==> src/rtl/timepulse_pkg.sv <==
// Shared types and constants for the timepulse generator.
//   tpg_state_e : controller state encoding (STBY/WARM/RUN/HALT)
//   NUM_TP      : number of timepulses per memory cycle (MCT)
//   T01..T12    : one-hot timepulse constants
//   tp_next()   : advance a one-hot timepulse vector by one position
package timepulse_pkg;

  localparam int NUM_TP = 12;

  typedef enum logic [1:0] {
    STBY = 2'd0,
    WARM = 2'd1,
    RUN  = 2'd2,
    HALT = 2'd3
  } tpg_state_e;

  typedef logic [NUM_TP-1:0] tp_vec_t;

  localparam tp_vec_t T01 = 12'h001;
  localparam tp_vec_t T02 = 12'h002;
  localparam tp_vec_t T03 = 12'h004;
  localparam tp_vec_t T04 = 12'h008;
  localparam tp_vec_t T05 = 12'h010;
  localparam tp_vec_t T06 = 12'h020;
  localparam tp_vec_t T07 = 12'h040;
  localparam tp_vec_t T08 = 12'h080;
  localparam tp_vec_t T09 = 12'h100;
  localparam tp_vec_t T10 = 12'h200;
  localparam tp_vec_t T11 = 12'h400;
  localparam tp_vec_t T12 = 12'h800;

  // Rotate left: T01->T02 ... T11->T12, T12->T01.
  function automatic tp_vec_t tp_next(input tp_vec_t cur);
    return {cur[NUM_TP-2:0], cur[NUM_TP-1]};
  endfunction

endpackage

==> src/rtl/tp_prescaler.sv <==
// Prescaler for the timepulse generator: counts 0..DIV-1 and flags a tick
// on the clk where the count equals DIV-1 (every clk when DIV=1).
// Ports:
//   clk  - clock
//   rst  - synchronous active-high reset, count returns to 0
//   clr  - synchronous clear, holds the count at 0 while high
//   tick - high on the last clk of each prescaler period
module tp_prescaler #(
  parameter int DIV = 2
) (
  input  logic clk,
  input  logic rst,
  input  logic clr,
  output logic tick
);

  localparam int            CW   = (DIV > 1) ? $clog2(DIV) : 1;
  localparam logic [CW-1:0] LAST = CW'(DIV - 1);

  logic [CW-1:0] cnt_q;

  // NOTE: state registers use non-blocking assignments so every flop samples
  // pre-edge values, independent of process evaluation order.
  always_ff @(posedge clk) begin
    if (rst || clr) begin
      cnt_q <= '0;
    end else if (cnt_q == LAST) begin
      cnt_q <= '0;
    end else begin
      cnt_q <= cnt_q + 1'b1;
    end
  end

  assign tick = (cnt_q == LAST);

endmodule

==> src/rtl/timepulse_gen.sv <==
// Timepulse generator: after a warm-up of PWR_DELAY timepulse periods it
// cycles one-hot timepulses T01..T12, each DIV clks long, forming memory
// cycles (MCTs). Standby/halt requests only act at the end of T12.
// Optional feature macro: TPG_STEP_EN adds the monitor stop/single-step
// inputs and the HALT state. Without it HALT is unreachable.
// Ports:
//   clk     - clock
//   rst     - synchronous active-high reset (enters WARM)
//   stby    - standby request, sampled at end of T12 and in STBY/HALT
//   mstp    - monitor stop request (TPG_STEP_EN only)
//   mstrt   - monitor single-step pulse (TPG_STEP_EN only)
//   tp      - one-hot timepulses, bit0=T01 .. bit11=T12, zero unless RUN
//   mct_end - one-clk pulse on the last clk of T12
//   mct_cnt - completed-MCT counter, wraps at 16 bits
//   state   - 0=STBY 1=WARM 2=RUN 3=HALT
module timepulse_gen
  import timepulse_pkg::*;
#(
  parameter int DIV       = 2,
  parameter int PWR_DELAY = 4
) (
  input  logic              clk,
  input  logic              rst,
  input  logic              stby,
`ifdef TPG_STEP_EN
  input  logic              mstp,
  input  logic              mstrt,
`endif
  output logic [NUM_TP-1:0] tp,
  output logic              mct_end,
  output logic [15:0]       mct_cnt,
  output logic [1:0]        state
);

  localparam logic [7:0] WARM_LAST = 8'(PWR_DELAY - 1);

  tpg_state_e  state_q, state_d;
  tp_vec_t     tp_q, tp_d;
  logic [7:0]  warm_q, warm_d;
  logic [15:0] mct_cnt_q, mct_cnt_d;
  logic        step_q, step_d;
  logic        end_of_mct;
  logic        tick;
  logic        presc_clr;
  logic        halt_req;
  logic        step_req;

`ifdef TPG_STEP_EN
  assign halt_req = mstp;
  assign step_req = mstrt;
`else
  assign halt_req = 1'b0;
  assign step_req = 1'b0;
`endif

  // Prescaler is parked at 0 while idle so the first timepulse after
  // leaving STBY or HALT lasts a full DIV clks.
  assign presc_clr = (state_q == STBY) || (state_q == HALT);

  tp_prescaler #(.DIV(DIV)) u_prescaler (
    .clk  (clk),
    .rst  (rst),
    .clr  (presc_clr),
    .tick (tick)
  );

  // NOTE: every signal written here gets a default first, so no path can
  // leave one unassigned and infer a latch.
  always_comb begin
    state_d    = state_q;
    tp_d       = tp_q;
    warm_d     = warm_q;
    mct_cnt_d  = mct_cnt_q;
    step_d     = step_q;
    end_of_mct = 1'b0;

    unique case (state_q)
      STBY: begin
        if (!stby) begin
          state_d = WARM;
          warm_d  = '0;
        end
      end
      WARM: begin
        if (tick) begin
          if (warm_q == WARM_LAST) begin
            state_d = RUN;
            tp_d    = T01;
            warm_d  = '0;
          end else begin
            warm_d = warm_q + 1'b1;
          end
        end
      end
      RUN: begin
        if (tick) begin
          tp_d = tp_next(tp_q);
          if (tp_q == T12) begin
            end_of_mct = 1'b1;
            mct_cnt_d  = mct_cnt_q + 1'b1;
            step_d     = 1'b0;
            if (stby) begin
              state_d = STBY;
              tp_d    = '0;
            end else if (halt_req || step_q) begin
              // A single-step MCT always returns to HALT.
              state_d = HALT;
              tp_d    = '0;
            end
          end
        end
      end
      HALT: begin
        if (stby) begin
          state_d = STBY;
        end else if (!halt_req) begin
          state_d = RUN;
          tp_d    = T01;
        end else if (step_req) begin
          state_d = RUN;
          tp_d    = T01;
          step_d  = 1'b1;
        end
      end
    endcase
  end

  always_ff @(posedge clk) begin
    if (rst) begin
      state_q   <= WARM;
      tp_q      <= '0;
      warm_q    <= '0;
      mct_cnt_q <= '0;
      step_q    <= 1'b0;
    end else begin
      state_q   <= state_d;
      tp_q      <= tp_d;
      warm_q    <= warm_d;
      mct_cnt_q <= mct_cnt_d;
      step_q    <= step_d;
    end
  end

  // Masked by rst so an MCT aborted on its final clk reports no end.
  assign mct_end = end_of_mct & ~rst;
  assign tp      = tp_q;
  assign mct_cnt = mct_cnt_q;
  assign state   = state_q;

endmodule

==> config.mk <==
export PLATFORM = ihp-sg13g2
export DESIGN_NAME = timepulse_gen
export DESIGN_NICKNAME = d
export VERILOG_FILES = /design/src/rtl/timepulse_pkg.sv /design/src/rtl/tp_prescaler.sv /design/src/rtl/timepulse_gen.sv
export SDC_FILE = /design/constraint.sdc
export NUM_CORES = 1
export LEC_CHECK = 0
export BUFFER_PORTS_ARGS = -buffer_cell sg13g2_buf_2
export CAP_MARGIN = 20
export CORE_MARGIN = 20
export CORE_UTILIZATION = 30
export DETAILED_ROUTE_END_ITERATION = 10
export PLACE_DENSITY = 0.51
export SLEW_MARGIN = 20
export SYNTH_ARGS = -nofsm -noshare
export SYNTH_HDL_FRONTEND = slang
export SYNTH_SLANG_ARGS = --single-unit
==> constraint.sdc <==
create_clock -name clk -period 1.5 [get_ports clk]
set_input_delay 0.3 -clock clk [delete_from_list [all_inputs] [get_ports clk]]
set_output_delay 0.3 -clock clk [all_outputs]
set_load 0.02 [all_outputs]
==> metrics, run 1 <==
initial antenna violation count 0; WP data arrival 1080 ps; tapcells inserted 0; share of cells above drive strength 1 between 10% and 20%; switching part of the total power 14.1%; crit path launch tp[0]$_SDFFE_PP0P_; Final HPWL DP 5030 um; Finished Layout Cells 306; synth cell count leaders 39 x dfrbpq_1, 23 x nor2_1, 15 x and2_1, 13 x a21o_1, 12 x o21ai_1; predominant post-synthesis flop cell dfrbpq_1; FP Rows 28; CP max FO 2; total global-route track usage 4.28%; Seq pwr share 73.7%; sequential area share after synthesis between 50% and 60%; Area after DPL 0.00429 mm2; Mapped Cells 214; Setup crit start kind flop; Worst slew margin 88.4%; H-tree depth 3; clock network fraction of total power a little under a quarter; max incr delay on CP 190 ps; Num CTS Buffers 9; Filler cells 774; Worst EP required 1200 ps; antenna cells 0; Slew Viols, Final 0; Layout area overhead 21.6%; final period utilization 92.1%; worst path cell trace nor4_2 > nor2b_1 > nand4_1 > buf_2 > nor2_2 > buf_2; CTS tree done; FF-to-FF Start mct_cnt[3]$_SDFFE_PP0P_; first-pass GRT wire length 10300 um; initial DRC count 80; Post-Syn Area between 0.003 and 0.004 mm2; largest cells by area after synthesis dfrbpq_1 52%, nor2_1 4.6%, a21o_1 4.5%, and2_1 3.7%, xnor2_1 3.2%; CTS root buffer buf_4; vias in the first global route 1674; Synth cell types 30; Final Instance Area approximately 0.0044 mm2; I/O Buffers 33; power density over cell area 431 mW/mm2; clk sinks 39; GPL Wtd Cong a little under 0.5; DRC errors left 0; clock buffer depth 2; Warnings, synthesis 1; post-route worst setup slack 119 ps; Die X 150 um; CTS Hold Bufs 0; Ports 34; Max-cap violations 0; Clock transition at path regs 40 ps; VDD IR max 3.88 mV; Setup Viol. Count Final 0; most common cell in the netlist dfrbpq_1; final net count 310; vias per cell 5.27; FF+latch count, synth 39; Die Y about 150 um; final hold violation count 0; max-fanout violation count 0; Final Power 0.00192 W; Comb power frac 2.6%; crit-path most repeated cell buf_2; antenna-violating nets left 0; # placed instances approximately 290; min-delay worst type flop to flop; clock latency at the later pin of the worst-skew pair 230 ps; FMAX 724 MHz; CP Capture Type output pin; Placeable Area around 0.012 mm2; via count 1612; static leakage ~460 nW; setup TNS 0 ps; dpl ws 164 ps; total grt overflow 0; post-synth top area share 52.2%; critical path class flop to output pin; RSZ-0062 raised after global routing false; Worst Tran Pin Value 291 ps; Worst path top cell family by delay simple AND/OR/NAND/NOR gates; Final Critical Period approximately 1400 ps; Initial Util 31.4%; Pint 0.00164 W; net switching power 0.000270 W; clock skew 3.65 ps; Initial DRT Pass Iterations 4; routed length per instance 21.3 um; Synth Area per Inst approximately 17 um2; CP bufs+invs 2; largest net degree at the start of global routing 9; run status completed; cell taking the most area after synthesis dfrbpq_1; Post-Route WL roughly 6500 um; Slowest cell on crit path dfrbpq_2; Die Area 0.0226 mm2; hold path start u_prescaler.tick$_SDFF_PP0_
-- kinds of logic after synthesis --
kind of cell           synth area share, %
XOR/XNOR                              5.16
AND/OR/NAND/NOR                       25.7
flip-flops                            52.2
AO/OA/AOI/OAI                         10.9
other                                0.198
multiplexers                          1.49
buffers and inverters                 4.32
-- what timing repair did --
| action | in CTS | in global routing |
|---|---|---|
| gates resized for setup | 1 | 4 |
| setup endpoints to repair | 1 | 2 |
| setup buffers | 1 | 1 |
| pin swaps | 0 | 3 |
-- stage by stage --
stage / util (%) / hold WS [ps]
detailed placement: 36.8 / 306
global route: 38.2 / 304
finish: 38.2 / 282
floorplan: - / 289
global placement: 36.8 / 300
CTS: 38.1 / 314
-- placed cells by master, fill, tap and decap left out --
| cell | count |
|---|---|
| a21oi_2 | 1 |
| nor2_1 | 22 |
| nor2_2 | 1 |
| or4_1 | 1 |
| o21ai_1 | 12 |
| tiehi | 39 |
| and4_1 | 1 |
| nand2b_1 | 1 |
| buf_4 | 10 |
| a21oi_1 | 11 |
| nor4_1 | 9 |
| buf_1 | 20 |
| inv_1 | 10 |
| nor3_1 | 3 |
| and3_1 | 2 |
| mux2_1 | 3 |
| dfrbpq_2 | 3 |
| nand3b_1 | 3 |
| or2_1 | 2 |
| dfrbpq_1 | 36 |
| nand4_1 | 8 |
| buf_2 | 35 |
| or3_1 | 5 |
| xnor2_1 | 8 |
| nor4_2 | 2 |
| nand2_1 | 11 |
| xor2_1 | 5 |
| a21o_1 | 13 |
| a22oi_1 | 1 |
| and2_1 | 15 |
| nor2b_1 | 6 |
| nand3_1 | 7 |
-- routing by layer --
| metal | GRT usage [%] | wire length, um |
|---|---|---|
| Metal2 | 10.8 | 3630 |
| Metal3 | 6.75 | 2840 |
| Metal4 | 0 | 45 |
| Metal5 | 0 | 0 |
-- worst paths after layout --
| check | endpoint | slack [ps] | cells past startpoint |
|---|---|---|---|
| hold / removal | u_prescaler.tick$_SDFF_PP0_ | 280 | 1 |
| setup / recovery | mct_end | 120 | 6 |
| hold reg to reg | u_prescaler.tick$_SDFF_PP0_ | 280 | 1 |
| setup reg to reg | mct_cnt[13]$_SDFFE_PP0P_ | 120 | 5 |
-- power groups by stage --
stage	logic (W)	clock network (W)	registers, W
finish	0.0000489	0.000454	0.00141
global route	0.0000569	0.000523	0.00141
CTS	0.0000479	0.000482	0.00141
detailed placement	0.0000477	0	0.00143
global placement	0.0000479	0	0.00143
floorplan	0.0000332	0	0.00143
-- flip-flops by register name, indices dropped and copies added (netlist names) --
name,flops
mct_cnt,16
state,2
warm_q,8
tp,12
u_prescaler.tick,1
-- layout make-up --
class	count	area, um2	share of cell area [%]
sequential	39	1920	43.1
multi-input combinational	153	1590	35.7
timing repair buffer	56	477	10.7
tie	39	283	6.36
clock buffer	9	131	2.94
inverter	9	49.0	1.10
clock inverter	1	5.44	0.122
No activity file was read; power rests on OpenSTA's default activity.
==> inputs of run 2 (changes only) <==
--- a/config.mk
+++ b/config.mk
@@ -5,7 +5,7 @@
 export SDC_FILE = /design/constraint.sdc
 export NUM_CORES = 1
 export LEC_CHECK = 0
-export BUFFER_PORTS_ARGS = -buffer_cell sg13g2_buf_2
+export BUFFER_PORTS_ARGS = -buffer_cell sg13g2_buf_4
 export CAP_MARGIN = 20
 export CORE_MARGIN = 20
 export CORE_UTILIZATION = 30
==> metrics, run 2 (synthesis gave the netlist of run 1 again) <==
initial DRC count 92 (+15%); Ports 34 (unchanged); # placed instances 291 (-1.0%); max reg flops 16 (unchanged); Num CTS Buffers 9 (unchanged); Placeable Area 0.0116 mm2 (unchanged); total grt overflow 0 (unchanged); CTS tree done; total global-route track usage 4.28% (+0.0045 points); largest net degree at the start of global routing 9 (unchanged); power density over cell area 417 mW/mm2 (-3.3%); clk sinks 39 (unchanged); VDD IR max 2.86 mV (-26%); Comb power frac 2.6% (about the same); share of cells above drive strength 1 17.0% (+0.056 points); Clock transition at path regs 40 ps (about the same); Initial DRT Pass Iterations 4 (unchanged); initial antenna violation count 0 (unchanged); CP max FO 4 (+2); tapcells inserted 0 (unchanged); Max-cap violations 0 (unchanged); Worst Tran Pin Value 344 ps (+53.6 ps); CP Capture Type output pin; DR WL Metal4 26 um (-42%); Metal3 wire length 2860 um (+0.74%); switching part of the total power 14.6% (+0.44 points); Initial Util 31.4% (unchanged); final net count 309 (-0.32%); net switching power 0.000280 W (+3.6%); Die Area 0.0226 mm2 (unchanged); Post-Route WL 6490 um (-0.48%); WP data arrival 1110 ps (+30 ps); FP Rows 28 (unchanged); first-pass GRT wire length 10600 um (+2.6%); Worst EP required 1200 ps (about the same); run status completed; Pint 0.00164 W (about the same); leading cell type in the layout, fill and taps excluded buf_4; Slew Viols, Final 0 (unchanged); setup TNS 0 ps (unchanged); clock skew 5.70 ps (+2.06 ps); final hold violation count 0 (unchanged); clock network fraction of total power 24.1% (+0.4 points); Top Metal Used Metal4; min-delay worst type input port to flop; max-fanout violation count 0 (unchanged); DRC errors left 0 (unchanged); Die Y 150 um (unchanged); Final Critical Period 1410 ps (+31.2 ps); Worst slew margin 86.3% (-2.1 points); vias in the first global route 1740 (+3.9%); Final HPWL DP 5040 um (about the same); H-tree depth 3 (unchanged); via count 1585 (-1.7%); CTS Hold Bufs 0 (unchanged); most frequent cells in the layout 43 x buf_4, 39 x tiehi, 36 x dfrbpq_1; RSZ-0062 raised after global routing true; antenna cells 0 (unchanged); CTS root buffer buf_4; final period utilization 94.2% (+2.1 points); Metal2 WL 3600 um (-0.94%); Seq pwr share 73.3% (-0.4 points); routed length per instance 21.3 um (-0.15%); GPL Wtd Cong 0.487 (-0.41%); FMAX 708 MHz (-2.2%); Finished Layout Cells 305 (-0.33%); Layout area overhead 26.3%; Setup crit start kind flop; critical path class flop to output pin; antenna-violating nets left 0 (unchanged); vias per cell 5.20 (-1.4%); Die X 150 um (unchanged); clock buffer depth 2 (unchanged); Area after DPL 0.00444 mm2 (+3.6%); static leakage 455 nW (-0.99%); Setup Viol. Count Final 0 (unchanged); I/O Buffers 33 (unchanged); Final Instance Area 0.00462 mm2 (+3.9%); clock latency at the later pin of the worst-skew pair 230 ps (about the same)
[run 2: critical path, cell delays in order (launching register included)]
cell	delay (ps)
dfrbpq_2	210
nor4_2	160
nor2b_1	130
nand4_1	110
buf_2	120
nor2_2	50
buf_4	100
[run 2: area by class of cell]
| cell class | instances | area [um2] |
|---|---|---|
| Clock inverter | 1 | 5.44 |
| Clock buffer | 9 | 131 |
| Fill cell | 753 | 7010 |
| Tie cell | 39 | 283 |
| Inverter | 9 | 49.0 |
| Multi-Input combinational cell | 153 | 1590 |
| Timing Repair Buffer | 55 | 650 |
| Sequential cell | 39 | 1920 |
[run 2: per-layer routing]
layer	track usage [%]	up-vias
Metal2	10.6	667
Metal5	0	-
Metal3	6.96	8
Metal1	-	910
Metal4	0	0
[run 2: stage by stage]
stage	power (W)	setup WS, ps	utilization [%]	hold WS [ps]
after floorplan	0.00146	226	-	289
after global placement	0.00148	153	38.1	314
after detailed placement	0.00148	106	38.1	315
after CTS	0.00194	23.0	39.4	297
after global routing	0.00199	-19.2	39.7	308
final	0.00192	87.6	39.7	296
[run 2: timing repair]
item                       in CTS  in global routing
setup endpoints to repair       1                  3
gates resized for setup         0                  4
setup buffers                   1                  3
pin swaps                       0                  2
[run 2: path summary, 6_finish.rpt]
check | slack (ps) | end | startpoint | cells after the start
max | 90 | mct_end | tp[0]$_SDFFE_PP0P_ | 6
min | 300 | tp[0]$_SDFFE_PP0P_ | rst | 4
max reg2reg | 100 | mct_cnt[15]$_SDFFE_PP0P_ | tp[0]$_SDFFE_PP0P_ | 7
min reg2reg | 330 | warm_q[7]$_SDFFE_PP0P_ | warm_q[7]$_SDFFE_PP0P_ | 2
[run 2: power groups by stage]
stage	Clock (W)	Sequential [W]	Combinational [W]
3_5_place_dp	0	0.00143	0.0000484
4_1_cts	0.000480	0.00141	0.0000487
5_1_grt	0.000520	0.00141	0.0000584
6_report	0.000464	0.00141	0.0000497
2_1_floorplan	0	0.00143	0.0000332
3_3_place_gp	0	0.00143	0.0000487
==> inputs of run 3 (changes only) <==
--- a/config.mk
+++ b/config.mk
@@ -5,6 +5,7 @@
 export SDC_FILE = /design/constraint.sdc
 export NUM_CORES = 1
 export LEC_CHECK = 0
+export ABC_AREA = 1
 export BUFFER_PORTS_ARGS = -buffer_cell sg13g2_buf_4
 export CAP_MARGIN = 20
 export CORE_MARGIN = 20
==> metrics, run 3 <==
worst r2r path cells 10 (+3); clk sinks 39 (unchanged); CTS tree done; register area 0.00191 mm2 (-0.28%); final hold violation count 0 (unchanged); Worst EP required 1200 ps (about the same); Die Y 148 um (-1.3%); Slew Viols, Final 0 (unchanged); Crit path depth 7 (+1); GPL Wtd Cong 0.502 (+3.2%); FF+latch count, synth 39 (unchanged); worst reg2reg setup slack 220 ps (+120 ps); via count 1554 (-2.0%); FMAX 739 MHz (+4.3%); Die X 148 um (-1.3%); CP endpoint mct_end; largest net degree at the start of global routing 9 (unchanged); I/O Buffers 33 (unchanged); area of the multi-input gates 0.00140 mm2 (-11%); Ports 34 (unchanged); Placeable Area 0.0110 mm2 (-5.3%); Clock transition at path regs 40 ps (about the same); cell taking the most area after synthesis dfrbpq_1; min-delay worst type input port to flop; largest cells by area after synthesis dfrbpq_1 54%, nor2_1 8.4%, inv_1 4.2%, nand2_1 3.9%, nor3_1 3.9%; most frequent cells in the layout 42 x buf_4, 41 x nor2_1, 39 x dfrbpq_1, 39 x tiehi, 28 x inv_1; sequential area share after synthesis 54.1% (+1.9 points); Slowest cell on crit path dfrbpq_1; vias per cell 4.96 (-4.5%); post-synth top area share 54.1% (+1.9 points); Filler cells 723 (-4.0%); antenna cells 0 (unchanged); Worst path top cell family by delay simple AND/OR/NAND/NOR gates; Setup Viol. Count Final 0 (unchanged); FP Rows 27 (-3.6%); max-fanout violation count 0 (unchanged); final net count 317 (+2.6%); worst path cell trace inv_1 > nor2_2 > inv_1 > nor2_2 > nand2_2 > nor2_1 > buf_4; synth cell count leaders 41 x nor2_1, 39 x dfrbpq_1, 27 x inv_1, 19 x nand2_1, 15 x nor3_1; CTS root buffer buf_4; Initial Util 32.0% (+0.58 points); Layout area overhead 26.2% (about the same); Setup crit start kind flop; CP bufs+invs 3 (+1); total global-route track usage 4.07% (-0.21 points); WP data arrival 1050 ps (-60 ps); Worst slew margin 93.4% (+7.1 points); tapcells inserted 0 (unchanged); first-pass GRT wire length 9960 um (-5.7%); RSZ-0062 raised after global routing false; clock buffer depth 2 (unchanged); crit path launch state[1]$_SDFFE_PP0P_; H-tree depth 3 (unchanged); Warnings, synthesis 1 (unchanged); Final HPWL DP 4780 um (-5.2%); vias in the first global route 1688 (-3.0%); initial antenna violation count 0 (unchanged); predominant post-synthesis flop cell dfrbpq_1; R2R Path End mct_cnt[15]$_SDFFE_PP0P_; Max-cap violations 0 (unchanged); CP Capture Type output pin; Die Area 0.0220 mm2 (-2.6%); Num CTS Buffers 9 (unchanged); VDD IR max 3.89 mV (+36%); Area after DPL 0.00430 mm2 (-3.0%); Post-Route WL 6000 um (-7.5%); Post-Syn Area 0.00353 mm2 (-3.5%); critical path class flop to output pin; Initial DRT Pass Iterations 4 (unchanged); power density over cell area 454 mW/mm2 (+9.0%); Final Instance Area 0.00445 mm2 (-3.6%); DRC errors left 0 (unchanged); Synth Area per Inst 15.5 um2 (-9.0%); Mapped Cells 227 (+6.1%); most common cell in the netlist nor2_1; total grt overflow 0 (unchanged); antenna-violating nets left 0 (unchanged); Worst Tran Pin Value 165 ps (-179 ps); run status completed; worst hold slack 243 ps (-52.5 ps); max incr delay on CP 250 ps (+40 ps); final period utilization 90.2% (-3.9 points); routed length per instance 19.2 um (-9.9%); Final Critical Period 1350 ps (-58.8 ps); static leakage 424 nW (-6.8%); clock latency at the later pin of the worst-skew pair 220 ps (about the same); max reg flops 16 (unchanged); clock skew 4.58 ps (-1.12 ps); share of cells above drive strength 1 21.7% (+4.7 points); leading cell type in the layout, fill and taps excluded buf_4; CP max FO 5 (+1); FF-to-FF Start tp[6]$_SDFFE_PP0P_; initial DRC count 53 (-42%); Final Power 0.00202 W (+5.1%); Synth cell types 27 (-10%); setup TNS 0 ps (unchanged)
run 3: changes by cell type after synthesis, sizes merged, moves of 11 or more:
cell   delta
nand2    +15
nor3     +15
a21o     -11
nor2     +26
inv      +21
and2     -14
run 3: timing repair:
item,CTS,global route
resized for setup,0,0
endpoints found under the hold margin,0,0
setup endpoints to repair,0,1
hold buffers,0,0
setup buffers,0,2
run 3: metal layers:
metal	routed length [um]	vias to the layer above	global-route usage, %
Metal1	-	896	-
Metal2	3310	654	10.3
Metal3	2690	4	6.44
Metal4	6	0	0
Metal5	0	-	0
run 3: worst min-delay path by stage:
| stage | from | endpoint | slack [ps] | cells after the start |
|---|---|---|---|---|
| 3_5_place_dp | warm_q[3]$_SDFFE_PP0P_ | warm_q[3]$_SDFFE_PP0P_ | 290 | 2 |
| 3_3_place_gp | warm_q[1]$_SDFFE_PP0P_ | warm_q[1]$_SDFFE_PP0P_ | 300 | 2 |
| 6_report | rst | u_prescaler.tick$_SDFF_PP0_ | 240 | 2 |
| 5_1_grt | rst | u_prescaler.tick$_SDFF_PP0_ | 230 | 2 |
| 2_1_floorplan | warm_q[1]$_SDFFE_PP0P_ | warm_q[1]$_SDFFE_PP0P_ | 260 | 2 |
| 4_1_cts | rst | mct_cnt[5]$_SDFFE_PP0P_ | 240 | 2 |
run 3: final cells by class:
type	count	area share, %
inverters	30	3.79
clock inverters	1	0.122
flip-flops and latches	39	42.9
multi-input cells	152	31.5
clock buffers	9	2.93
tie cells	39	6.35
repair buffers	43	12.4
run 3: cell families (layout without fill, tap and decap cells):
group | Yosys count | in the layout | synth area share [%]
AND/OR/NAND/NOR | 119 | 119 | 29.8
flip-flops | 39 | 39 | 54.1
buffers and inverters | 35 | 83 | 5.86
AO/OA/AOI/OAI | 29 | 29 | 8.37
XOR/XNOR | 4 | 4 | 1.65
other | 1 | 39 | 0.206
run 3: power breakdown:
group / total [W] / switching (W) / internal (W)
sequential: 0.00145 / 0.0000162 / 0.00143
clock: 0.000455 / 0.000233 / 0.000222
combinational: 0.000119 / 0.0000789 / 0.0000404
run 3: stage by stage:
stage | std cells | util [%] | setup WS (ps)
finish | 313 | 40.4 | 146
detailed placement | 301 | 39.0 | 183
floorplan | 265 | - | 313
global placement | 301 | 39.0 | 205
global route | 313 | 40.4 | 14.5
CTS | 311 | 40.3 | 85.0
